$ cat src/rtl/nexys_operand_entry_if.sv
// Operand-entry bus: raw board inputs in, committed adder operands and status out.
// The design side uses the slave modport; the driver of buttons and switches uses master.
interface nexys_operand_entry_if;
  logic        BTNC;
  logic        BTNU;
  logic        BTNL;
  logic        BTNR;
  logic        BTND;
  logic [15:0] SW;
  logic [31:0] a_o;
  logic [31:0] b_o;
  logic        carry_o;
  logic        valid_o;
  logic        hi_sel_o;
  logic        dirty_o;

  modport master (
    output BTNC, BTNU, BTNL, BTNR, BTND, SW,
    input  a_o, b_o, carry_o, valid_o, hi_sel_o, dirty_o
  );

  modport slave (
    input  BTNC, BTNU, BTNL, BTNR, BTND, SW,
    output a_o, b_o, carry_o, valid_o, hi_sel_o, dirty_o
  );
endinterface

$ cat src/rtl/nexys_operand_entry.sv
// Operand entry for a 32-bit adder from five push-buttons and 16 switches.
// Buttons are synchronized and debounced; each debounced press is one event.
// Edits go to shadow registers; BTNC commits them to the adder-facing outputs.
// Button vector order (index 4..0): C, L, R, D, U -- also the event priority.
module nexys_operand_entry #(
  parameter int DEBOUNCE_CYCLES = 100000
) (
  input  logic                  CLK100,
  input  logic                  resetn,
  nexys_operand_entry_if.slave  bus
);

  localparam int CNT_W = $clog2(DEBOUNCE_CYCLES);
  localparam logic [CNT_W-1:0] CNT_MAX = CNT_W'(DEBOUNCE_CYCLES - 1);

  typedef enum logic {
    EDIT   = 1'b0,
    COMMIT = 1'b1
  } state_t;

  state_t           r_state;
  state_t           w_nextState;

  logic [4:0]       w_rawBtn;
  logic [4:0]       r_sync1;
  logic [4:0]       r_sync2;
  logic [4:0]       r_level;
  logic [4:0]       r_levelD;
  logic [CNT_W-1:0] r_cnt [5];
  logic [4:0]       w_press;
  logic [4:0]       w_masked;

  logic             w_evtC;
  logic             w_evtL;
  logic             w_evtR;
  logic             w_evtD;
  logic             w_evtU;
  logic             w_valid;

  logic [31:0]      r_shA;
  logic [31:0]      r_shB;
  logic             r_shC;
  logic [31:0]      r_a;
  logic [31:0]      r_b;
  logic             r_carry;
  logic             r_hiSel;
  logic             r_dirty;

  assign w_rawBtn = {bus.BTNC, bus.BTNL, bus.BTNR, bus.BTND, bus.BTNU};

  // Two-flop synchronizer so nothing downstream sees the raw asynchronous buttons.
  always_ff @(posedge CLK100) begin
    if (!resetn) begin
      r_sync1 <= '0;
      r_sync2 <= '0;
    end else begin
      r_sync1 <= w_rawBtn;
      r_sync2 <= r_sync1;
    end
  end

  // Per-button debounce: level flips only after DEBOUNCE_CYCLES consecutive disagreeing samples.
  always_ff @(posedge CLK100) begin
    if (!resetn) begin
      r_level  <= '0;
      r_levelD <= '0;
      for (int i = 0; i < 5; i++) begin
        r_cnt[i] <= '0;
      end
    end else begin
      r_levelD <= r_level;
      for (int i = 0; i < 5; i++) begin
        if (r_sync2[i] == r_level[i]) begin
          r_cnt[i] <= '0;
        end else if (r_cnt[i] == CNT_MAX) begin
          r_level[i] <= ~r_level[i];
          r_cnt[i]   <= '0;
        end else begin
          r_cnt[i] <= r_cnt[i] + 1'b1;
        end
      end
    end
  end

  // Rising edge of a debounced level is a press; a second BTNC during COMMIT is dropped.
  assign w_press  = r_level & ~r_levelD;
  assign w_masked = w_press & {(r_state != COMMIT), 4'b1111};

  // Keep only the highest-priority event of the cycle.
  always_comb begin
    w_evtC = 1'b0;
    w_evtL = 1'b0;
    w_evtR = 1'b0;
    w_evtD = 1'b0;
    w_evtU = 1'b0;
    if (w_masked[4])      w_evtC = 1'b1;
    else if (w_masked[3]) w_evtL = 1'b1;
    else if (w_masked[2]) w_evtR = 1'b1;
    else if (w_masked[1]) w_evtD = 1'b1;
    else if (w_masked[0]) w_evtU = 1'b1;
  end

  // FSM state register.
  always_ff @(posedge CLK100) begin
    if (!resetn) r_state <= EDIT;
    else         r_state <= w_nextState;
  end

  // FSM next state; valid_o is high for the single COMMIT cycle.
  always_comb begin
    w_nextState = r_state;
    w_valid     = 1'b0;
    case (r_state)
      EDIT:    if (w_evtC) w_nextState = COMMIT;
      COMMIT: begin
        w_valid     = 1'b1;
        w_nextState = EDIT;
      end
      default: w_nextState = EDIT;
    endcase
  end

  // Shadow edits, half select and commit of shadows into the adder-facing registers.
  always_ff @(posedge CLK100) begin
    if (!resetn) begin
      r_shA   <= '0;
      r_shB   <= '0;
      r_shC   <= 1'b0;
      r_a     <= '0;
      r_b     <= '0;
      r_carry <= 1'b0;
      r_hiSel <= 1'b0;
      r_dirty <= 1'b0;
    end else if (w_evtC) begin
      r_a     <= r_shA;
      r_b     <= r_shB;
      r_carry <= r_shC;
      r_dirty <= 1'b0;
    end else if (w_evtL) begin
      if (r_hiSel) r_shA[31:16] <= bus.SW;
      else         r_shA[15:0]  <= bus.SW;
      r_dirty <= 1'b1;
    end else if (w_evtR) begin
      if (r_hiSel) r_shB[31:16] <= bus.SW;
      else         r_shB[15:0]  <= bus.SW;
      r_dirty <= 1'b1;
    end else if (w_evtD) begin
      r_shC   <= ~r_shC;
      r_dirty <= 1'b1;
    end else if (w_evtU) begin
      r_hiSel <= ~r_hiSel;
    end
  end

  assign bus.a_o      = r_a;
  assign bus.b_o      = r_b;
  assign bus.carry_o  = r_carry;
  assign bus.valid_o  = w_valid;
  assign bus.hi_sel_o = r_hiSel;
  assign bus.dirty_o  = r_dirty;

endmodule

$ cat src/flat_wrapper.sv
// flat-port wrapper written by rule: the top's interface ports become plain ports
module nexys_operand_entry_flat 
#(
  parameter int DEBOUNCE_CYCLES = 100000
)
  (CLK100, resetn, bus_BTNC, bus_BTNU, bus_BTNL, bus_BTNR, bus_BTND, bus_SW, bus_a_o, bus_b_o, bus_carry_o, bus_valid_o, bus_hi_sel_o, bus_dirty_o);
  nexys_operand_entry_if bus_i ();
  input  logic CLK100;
  input  logic resetn;
  input wire logic [$bits(bus_i.BTNC)-1:0] bus_BTNC;
  input wire logic [$bits(bus_i.BTNU)-1:0] bus_BTNU;
  input wire logic [$bits(bus_i.BTNL)-1:0] bus_BTNL;
  input wire logic [$bits(bus_i.BTNR)-1:0] bus_BTNR;
  input wire logic [$bits(bus_i.BTND)-1:0] bus_BTND;
  input wire logic [$bits(bus_i.SW)-1:0] bus_SW;
  output wire logic [$bits(bus_i.a_o)-1:0] bus_a_o;
  output wire logic [$bits(bus_i.b_o)-1:0] bus_b_o;
  output wire logic [$bits(bus_i.carry_o)-1:0] bus_carry_o;
  output wire logic [$bits(bus_i.valid_o)-1:0] bus_valid_o;
  output wire logic [$bits(bus_i.hi_sel_o)-1:0] bus_hi_sel_o;
  output wire logic [$bits(bus_i.dirty_o)-1:0] bus_dirty_o;
  assign bus_i.BTNC = bus_BTNC;
  assign bus_i.BTNU = bus_BTNU;
  assign bus_i.BTNL = bus_BTNL;
  assign bus_i.BTNR = bus_BTNR;
  assign bus_i.BTND = bus_BTND;
  assign bus_i.SW = bus_SW;
  assign bus_a_o = bus_i.a_o;
  assign bus_b_o = bus_i.b_o;
  assign bus_carry_o = bus_i.carry_o;
  assign bus_valid_o = bus_i.valid_o;
  assign bus_hi_sel_o = bus_i.hi_sel_o;
  assign bus_dirty_o = bus_i.dirty_o;
  nexys_operand_entry #(.DEBOUNCE_CYCLES(DEBOUNCE_CYCLES)) u_core (.CLK100(CLK100), .resetn(resetn), .bus(bus_i));
endmodule
$ cat config.mk
export PLATFORM = ihp-sg13g2
export DESIGN_NAME = nexys_operand_entry_flat
export DESIGN_NICKNAME = d
export VERILOG_FILES = /design/src/rtl/nexys_operand_entry_if.sv /design/src/rtl/nexys_operand_entry.sv /design/src/flat_wrapper.sv
export SDC_FILE = /design/constraint.sdc
export NUM_CORES = 1
export LEC_CHECK = 0
export BUFFER_PORTS_ARGS = -buffer_cell sg13g2_buf_2
export CORE_MARGIN = 22
export CORE_UTILIZATION = 55
export DETAILED_ROUTE_END_ITERATION = 7
export PLACE_DENSITY = 0.77
export SLEW_MARGIN = 15
export SYNTH_ARGS = -nofsm -noshare
export SYNTH_HDL_FRONTEND = slang
export SYNTH_SLANG_ARGS = --single-unit
$ cat constraint.sdc
create_clock -name CLK100 -period 1.6 [get_ports CLK100]
set_input_delay 0.24 -clock CLK100 [delete_from_list [all_inputs] [get_ports CLK100]]
set_output_delay 0.24 -clock CLK100 [all_outputs]
set_load 0.01 [all_outputs]
==> results of run 1 <==
-- cell type report --
| class | instances | area, um2 |
|---|---|---|
| Clock buffer | 41 | 1660 |
| Clock inverter | 1 | 7.26 |
| Fill cell | 1693 | 11800 |
| Inverter | 47 | 256 |
| Multi-Input combinational cell | 770 | 7490 |
| Sequential cell | 238 | 11700 |
| Tie cell | 238 | 1730 |
| Timing Repair Buffer | 216 | 1740 |
-- critical path: stages (launching register included) --
cell,delay [ps]
dfrbpq_1,180
buf_1,200
buf_1,210
buf_1,210
buf_2,140
-- power groups by stage --
stage | Combinational (mW) | Clock, mW | Sequential (mW)
final | 0.176 | 5.00 | 8.08
after global routing | 0.202 | 5.29 | 8.08
after CTS | 0.165 | 5.06 | 8.08
after detailed placement | 0.165 | 0 | 8.15
after global placement | 0.164 | 0 | 8.15
after floorplan | 0.113 | 0 | 8.14
-- layer usage --
layer   share of wire  GRT usage  vias up
Metal5              0          0        -
Metal4          0.033    0.00166        2
Metal3           0.42      0.120      186
Metal2           0.55      0.218     3755
Metal1              -          -     4674
-- cells in the mapped netlist --
cell      count  area [um2]
nor2_1       86         624
and3_1        1        12.7
a221oi_1      1        14.5
nand2b_1      8        72.6
nand4_1      33         359
nor2_2       10         109
a21o_1       35         445
buf_2        26         236
nor2b_1       5        45.4
buf_4         8         116
nor4_1       25         272
and2_1       30         272
buf_1        70         508
buf_8         5         118
or2_1         3        27.2
nand3_1      87         789
tiehi         1        7.26
dfrbpq_1    238       11700
nand2_1      91         660
mux2_1        6         109
inv_1        47         256
xor2_1       33         479
and4_1       11         160
or3_1         4        50.8
nor3_1       12         109
o21ai_1     106         962
a21oi_1     135        1220
xnor2_1      48         697
-- metrics by stage --
stage                     hold slack (ps)  cells
after floorplan                       249   1402
after global placement                251   1509
after detailed placement              255   1509
after CTS                            77.4   1551
after global routing                 69.4   1551
final                                 107   1551
-- sequential cells by signal, indices dropped and copies added (netlist names) --
signal and flops:
u_core.r_levelD 5, u_core.r_cnt 85, u_core.r_shA 32, u_core.bus.carry_o 1, u_core.bus.dirty_o 1, u_core.r_state 1, u_core.bus.a_o 32, u_core.r_level 5
u_core.bus.b_o 32, u_core.r_shB 32, u_core.r_shC 1, u_core.r_sync1 5, u_core.bus.hi_sel_o 1, u_core.r_sync2 5
-- worst max-delay path by stage --
stage / startpoint / end / slack [ps] / cells past startpoint
after floorplan: u_core.r_cnt[2][0]$_SDFF_PN0_ / u_core.r_cnt[2][16]$_SDFF_PN0_ / 450 / 6
after global placement: u_core.r_level[4]$_SDFFE_PN0P_ / u_core.r_shB[8]$_SDFFE_PN0P_ / 290 / 6
after detailed placement: u_core.r_level[4]$_SDFFE_PN0P_ / u_core.r_shB[28]$_SDFFE_PN0P_ / 240 / 6
after CTS: u_core.r_state$_SDFF_PP0_ / bus_valid_o / 110 / 4
after global routing: u_core.r_state$_SDFF_PP0_ / bus_valid_o / 20 / 4
final: u_core.r_state$_SDFF_PP0_ / bus_valid_o / 130 / 4
-- logic make-up after synthesis --
logic type,synth area share
XOR/XNOR,0.0577
multiplexers,0.00534
flip-flops,0.572
AND/OR/NAND/NOR,0.175
buffers and inverters,0.0605
other,0.000356
AO/OA/AOI/OAI,0.130
==> results.yml, run 1 <==
sta:
  drv_fanout: 0
  drv_slew: 0
  slew-limit-headroom: 0.833
  tns_ps: 0
  setup_viol: 0
  rsz0062_at_grt: "false"
  max_slew.worst_pin.slew_ps: 420
  clock_skew_ps: 3.56
  final.min_clock_period_ps: 1470
  finalWorstSetupSlack_ps: 131
  finalHoldViolCount: 0
  max_freq_mhz: 681
  fin_crit_sh: 0.918
placement:
  portBuffers: 90
  pre_cts_slack_ps: 240
  placed_area_mm2: 0.0229
  gp_congestion: 0.500
  dp.final_hpwl_um: 26300
grt:
  antenna_found_initial: 0
  grt_pass1_wl_um: 55000
  groute.usage.overall: 0.0821
  grt.overflow.total: 0
  grt_pass1_vias: 8790
  grt_max_degree: 9
routing:
  route.metal4.wl_um: 1120
  via_count: 8617
  metal2Wirelength_um: 19000
  detail-route-antenna-nets: 0
  wl_per_cell_um: 22.2
  firstDrtPassIters: 4
  wl_metal3_um: 14300
  routed_wl_um: 34500
  vias_per_cell: 5.56
  drt_iter0_markers: 489
  drcViolationCount: 0
floorplanning:
  dieArea_mm2: 0.0560
  rows: 50
  die_h_um: 237
  ioPinCount: 91
  design.core.area_mm2: 0.0364
  tapCellCount: 0
  start_util: 0.561
  die_w_um: 237
layout:
  area_growth_pct: 20.4
  n_antenna_cell: 0
  postLayoutCellArea_mm2: 0.0245
  drive_above_1_share: 0.0941
  final_cell_mix: "dfrbpq_1 (238), tiehi (238), a21oi_1 (135)"
  fin_nets: 1573
  final_util: 0.675
pwr:
  ir_drop_mv: 15.1
  power.total_mw: 13.3
  clkPwrFrac: 0.377
  pwr-share-comb: 0.013
  power_density_mw_per_mm2: 540
  p_leak_nw: 873
  netSwitchingPower_mw: 1.83
  swShare: 0.138
  seqPwrFrac: 0.610
  internal_power_mw: 11.4
clock_tree:
  cts_tree: "built"
  post-cts-setup-buffer-count: 0
  clkTransAtPathRegs_ps: 20
  postCtsHoldBufs: 0
  clk_latency_ps: 290
  ctsResizeCount: 0
  cts_buffers: 39
  htreeDepth: 3
  cts_root_buf: "buf_8"
  cts.sinks: 238
  ctsLongestPathBuffers: 3
worst_setup_path:
  reg2reg_to: "u_core.r_shB[15]$_SDFFE_PN0P_"
  crit_required_ps: 1360
  worstSetupPathType: "flop to output port"
  endpoint_kind: "output port"
  rrSetupSlack_ps: 210
  worstRegToRegCells: 6
  start_kind: "flop"
  arrival_ps: 1230
  timing.rr.start: "u_core.r_level[4]$_SDFFE_PN0P_"
  crit_fanout: 8
worst_hold_path:
  hold_depth: 2
  hp-start: "bus_BTNU"
  min_delay_worst_endpoint: "u_core.r_sync1[0]$_SDFF_PN0_"
  holdCritPathClass: "input port to flop"
synthesis:
  ys_seq_area_frac: 0.572
  synth.distinct_cells: 28
  synth_area_per_cell_um2: 17.5
  synth_warnings: 1
  syn_area_mm2: 0.0204
  syn-instance-count: 1165
  ys_seq_elements: 238
run_status:
  status: "finished, final reports clean"
job:
  cap_violations: 0
No activity file was read; power rests on OpenSTA's default activity.
==> run 2: changes to the inputs <==
--- a/config.mk
+++ b/config.mk
@@ -6,10 +6,12 @@
 export NUM_CORES = 1
 export LEC_CHECK = 0
 export BUFFER_PORTS_ARGS = -buffer_cell sg13g2_buf_2
+export CELL_PAD_IN_SITES_DETAIL_PLACEMENT = 0
+export CELL_PAD_IN_SITES_GLOBAL_PLACEMENT = 1
 export CORE_MARGIN = 22
-export CORE_UTILIZATION = 55
+export CORE_UTILIZATION = 48
 export DETAILED_ROUTE_END_ITERATION = 7
-export PLACE_DENSITY = 0.77
+export PLACE_DENSITY_LB_ADDON = 0.1
 export SLEW_MARGIN = 15
 export SYNTH_ARGS = -nofsm -noshare
 export SYNTH_HDL_FRONTEND = slang
==> run 2 against run 1 <==
  * Register-to-register slack about the same
  * Total power increased by 0.10%
  * Worst hold slack worse by 2.1 ps
==> results.yml, run 2 (synthesized netlist as in run 1, its figures left out) <==
routing:
  drcViolationCount: 0
  firstDrtPassIters: 4
  wl_per_cell_um: 22.1
  vias_per_cell: 5.47
  detail-route-antenna-nets: 0
  routed_wl_um: 34300
  via_count: 8473
  drt_iter0_markers: 461
sta:
  max_slew.worst_pin.slew_ps: 485
  setup_viol: 0
  fin_crit_sh: 0.872
  max_freq_mhz: 717
  drv_slew: 0
  slew-limit-headroom: 0.807
  clock_skew_ps: 10.1
  final.min_clock_period_ps: 1390
  drv_fanout: 0
  tns_ps: 0
  finalHoldViolCount: 0
  rsz0062_at_grt: "false"
pwr:
  p_leak_nw: 1190
  power_density_mw_per_mm2: 541
  ir_drop_mv: 20.3
floorplanning:
  start_util: 0.485
  design.core.area_mm2: 0.0420
  die_w_um: 250
  rows: 54
  die_h_um: 250
  dieArea_mm2: 0.0626
  tapCellCount: 0
  ioPinCount: 91
grt:
  grt_max_degree: 9
  grt.overflow.total: 0
  grt_pass1_wl_um: 55000
  grt_pass1_vias: 8849
  antenna_found_initial: 0
  groute.usage.overall: 0.0735
layout:
  stdcell_count: 1548
  fin_nets: 1570
  drive_above_1_share: 0.102
  largest_register: "u_core.r_cnt"
  area_growth_pct: 20.4
  largest_register_ffs: 85
  final_cell_mix: "dfrbpq_1 (238), tiehi (238), a21oi_1 (135)"
  n_antenna_cell: 0
clock_tree:
  ctsLongestPathBuffers: 3
  clk_latency_ps: 290
  post-cts-setup-buffer-count: 0
  htreeDepth: 3
  cts.sinks: 238
  cts_buffers: 39
  cts_tree: "built"
  postCtsHoldBufs: 0
  cts_root_buf: "buf_8"
  clkTransAtPathRegs_ps: 30
  ctsResizeCount: 0
worst_setup_path:
  endpoint_kind: "output port"
  arrival_ps: 1150
  crit_fanout: 8
  crit_required_ps: 1360
  rrSetupSlack_ps: 220
  worstSetupPathType: "flop to output port"
  start_kind: "flop"
placement:
  dp.final_hpwl_um: 26500
  place_inst: 1506
  gp_congestion: 0.497
  portBuffers: 90
worst_hold_path:
  holdCritPathClass: "input port to flop"
run_status:
  status: "finished, final reports clean"
job:
  cap_violations: 0
run 2: power by group:
part           internal (mW)  switching, mW  total, mW
clock network           3.32           1.69       5.01
registers               8.08        0.00566       8.08
logic                 0.0358          0.145      0.181
total                   11.4           1.84       13.3
run 2: metal layers:
metal	vias up	track usage	routed length, um
Metal1	4686	-	-
Metal2	3698	0.189	19000
Metal3	89	0.114	14700
Metal4	0	0	503
Metal5	-	0	0
run 2: worst max-delay path, cell delays in order, from the launching register on:
cell	delay, ps
dfrbpq_1	220
buf_1	200
buf_1	160
buf_1	160
buf_2	120
run 2: final timing paths:
path | depth (start not counted) | endpoint | startpoint
setup / recovery | 4 | bus_valid_o | u_core.r_state$_SDFF_PP0_
hold / removal | 2 | u_core.r_sync1[0]$_SDFF_PN0_ | bus_BTNU
setup reg to reg | 7 | u_core.bus.b_o[30]$_SDFFE_PN0P_ | u_core.r_level[4]$_SDFFE_PN0P_
hold reg to reg | 1 | u_core.r_sync2[0]$_SDFF_PN0_ | u_core.r_sync1[0]$_SDFF_PN0_
run 2: cell type report:
cell class / instances / area (um2)
Clock buffer: 41 / 1660
Clock inverter: 1 / 7.26
Fill cell: 2305 / 17500
Inverter: 47 / 256
Multi-Input combinational cell: 770 / 7490
Sequential cell: 238 / 11700
Tie cell: 238 / 1730
Timing Repair Buffer: 213 / 1740
run 2: per-stage QoR:
| step | power, mW | area (um2) | hold slack (ps) | worst slack [ps] | util |
|---|---|---|---|---|---|
| 2_1_floorplan | 8.26 | 22100 | 249 | 447 | - |
| 3_3_place_gp | 8.32 | 22900 | 251 | 278 | 0.544 |
| 3_5_place_dp | 8.32 | 22900 | 254 | 259 | 0.544 |
| 4_1_cts | 13.4 | 24500 | 74.8 | 170 | 0.584 |
| 5_1_grt | 13.6 | 24500 | 61.9 | 73.8 | 0.584 |
| 6_report | 13.3 | 24500 | 104 | 205 | 0.584 |
==> run 3: changes to the inputs <==
--- a/config.mk
+++ b/config.mk
@@ -8,11 +8,12 @@
 export BUFFER_PORTS_ARGS = -buffer_cell sg13g2_buf_2
 export CELL_PAD_IN_SITES_DETAIL_PLACEMENT = 0
 export CELL_PAD_IN_SITES_GLOBAL_PLACEMENT = 1
+export CORE_ASPECT_RATIO = 0.6
 export CORE_MARGIN = 22
 export CORE_UTILIZATION = 48
 export DETAILED_ROUTE_END_ITERATION = 7
 export PLACE_DENSITY_LB_ADDON = 0.1
-export SLEW_MARGIN = 15
+export SLEW_MARGIN = 20
 export SYNTH_ARGS = -nofsm -noshare
 export SYNTH_HDL_FRONTEND = slang
 export SYNTH_SLANG_ARGS = --single-unit
==> run 3 against run 2 <==
  * Die area grew 0.95%
  * Cell count barely moved
  * Sequential share of layout area about the same
  * Maximum frequency grew 1.6%
  * Sequential power is essentially flat
  * Worst hold slack worse by 4.3 ps
  * Worst setup slack improved by 22 ps
  * Non-clock buffer count decreased by 1
  * Combinational power about the same
  * Global-route usage grew 0.33 points
  * Clock skew fell by 1.9 ps
  * Largest power group unchanged
==> results.yml, run 3 (synthesized netlist as in run 1, its figures left out) <==
layout:
  n_fill_cell: 2294
  area_growth_pct: 20.5
  final_cell_mix: "dfrbpq_1 (238), tiehi (238), a21oi_1 (135)"
  fin_nets: 1569
  postLayoutCellArea_mm2: 0.0246
  largest_register_ffs: 85
  drive_above_1_share: 0.0995
  n_antenna_cell: 0
  largest_register: "u_core.r_cnt"
sta:
  drv_fanout: 0
  setup_viol: 0
  finalHoldViolCount: 0
  max_slew.worst_pin.slew_ps: 423
  slew-limit-headroom: 0.831
  clock_skew_ps: 8.16
  final.min_clock_period_ps: 1370
  tns_ps: 0
  rsz0062_at_grt: "false"
  drv_slew: 0
  max_freq_mhz: 729
  fin_crit_sh: 0.858
pwr:
  p_leak_nw: 1210
  ir_drop_mv: 9.27
  power_density_mw_per_mm2: 543
clock_tree:
  cts_tree: "built"
  cts.sinks: 238
  clkTransAtPathRegs_ps: 20
  ctsLongestPathBuffers: 3
  ctsResizeCount: 0
  clk_latency_ps: 300
  postCtsHoldBufs: 0
  cts_root_buf: "buf_8"
  post-cts-setup-buffer-count: 0
  cts_buffers: 39
  htreeDepth: 3
routing:
  routed_wl_um: 36900
  via_count: 8481
  firstDrtPassIters: 4
  wl_per_cell_um: 23.8
  detail-route-antenna-nets: 0
  drt_iter0_markers: 318
  vias_per_cell: 5.48
  drcViolationCount: 0
floorplanning:
  die_w_um: 310
  tapCellCount: 0
  start_util: 0.483
  ioPinCount: 91
  die_h_um: 204
  dieArea_mm2: 0.0632
  design.core.area_mm2: 0.0422
  rows: 42
placement:
  placed_area_mm2: 0.0229
  portBuffers: 90
  gp_congestion: 0.506
  dp.final_hpwl_um: 28500
worst_hold_path:
  holdCritPathClass: "input port to flop"
grt:
  grt_pass1_wl_um: 58700
  antenna_found_initial: 0
  grt.overflow.total: 0
  grt_pass1_vias: 9097
  grt_max_degree: 9
  groute.usage.overall: 0.0769
worst_setup_path:
  arrival_ps: 1540
  crit_required_ps: 1760
  cp_top_family: "simple AND/OR/NAND/NOR gates"
  start_kind: "flop"
  worstSetupPathType: "flop to flop"
  path_cells: "and4_1 -> nand4_1 -> o21ai_1 -> buf_1 -> nor2_1"
  endpoint_kind: "flop"
  crit_path_top_delay_cell: "buf_1"
  max_stage_delay_ps: 260
  worst-path-buf-inv: 1
  crit_fanout: 8
run_status:
  status: "finished, final reports clean"
job:
  cap_violations: 0
[run 3: area by class of cell]
type	count	area, um2	share of cell area
Clock buffer	41	1660	0.0677
Multi-Input combinational cell	770	7490	0.305
Timing Repair Buffer	212	1760	0.0716
Inverter	47	256	0.0104
Tie cell	238	1730	0.0703
Clock inverter	1	7.26	0.000295
Sequential cell	238	11700	0.475
[run 3: worst register-to-register path: cells and delay by family, from the launching register on]
| kind | cells | stage delay (ps) |
|---|---|---|
| buf+inv | 1 | 260 |
| compound gates | 1 | 250 |
| simple gates | 3 | 500 |
| flops | 1 | 240 |
[run 3: metrics by stage]
step / cells / hold WS (ps) / utilization / setup slack [ps] / power, mW
2_1_floorplan: 1402 / 249 / - / 447 / 8.26
6_report: 1547 / 100 / 0.582 / 227 / 13.3
5_1_grt: 1547 / 52.9 / 0.582 / 114 / 13.6
4_1_cts: 1547 / 69.1 / 0.582 / 213 / 13.4
3_5_place_dp: 1505 / 252 / 0.542 / 233 / 8.32
3_3_place_gp: 1505 / 252 / 0.542 / 329 / 8.32
[run 3: report_power, final]
part / internal [mW] / switching (mW) / total, mW
Clock: 3.32 / 1.75 / 5.07
Sequential: 8.08 / 0.00626 / 8.08
Combinational: 0.0346 / 0.147 / 0.181
Total: 11.4 / 1.90 / 13.3
[run 3: final timing paths]
path,end,slack [ps],startpoint,cells after the start
worst max-delay path,u_core.r_cnt[2][2]$_SDFF_PN0_,230,u_core.r_cnt[2][0]$_SDFF_PN0_,5
worst min-delay path,u_core.r_sync1[4]$_SDFF_PN0_,100,bus_BTNC,2
worst max register to register,u_core.r_cnt[2][2]$_SDFF_PN0_,230,u_core.r_cnt[2][0]$_SDFF_PN0_,5
worst min register to register,u_core.r_sync2[3]$_SDFF_PN0_,250,u_core.r_sync1[3]$_SDFF_PN0_,1
[run 3: metal layers]
layer | track usage | vias to the layer above | wire (um)
Metal5 | 0 | - | 16
Metal3 | 0.139 | 68 | 18100
Metal1 | - | 4657 | -
Metal4 | 0 | 3 | 414
Metal2 | 0.171 | 3753 | 18300
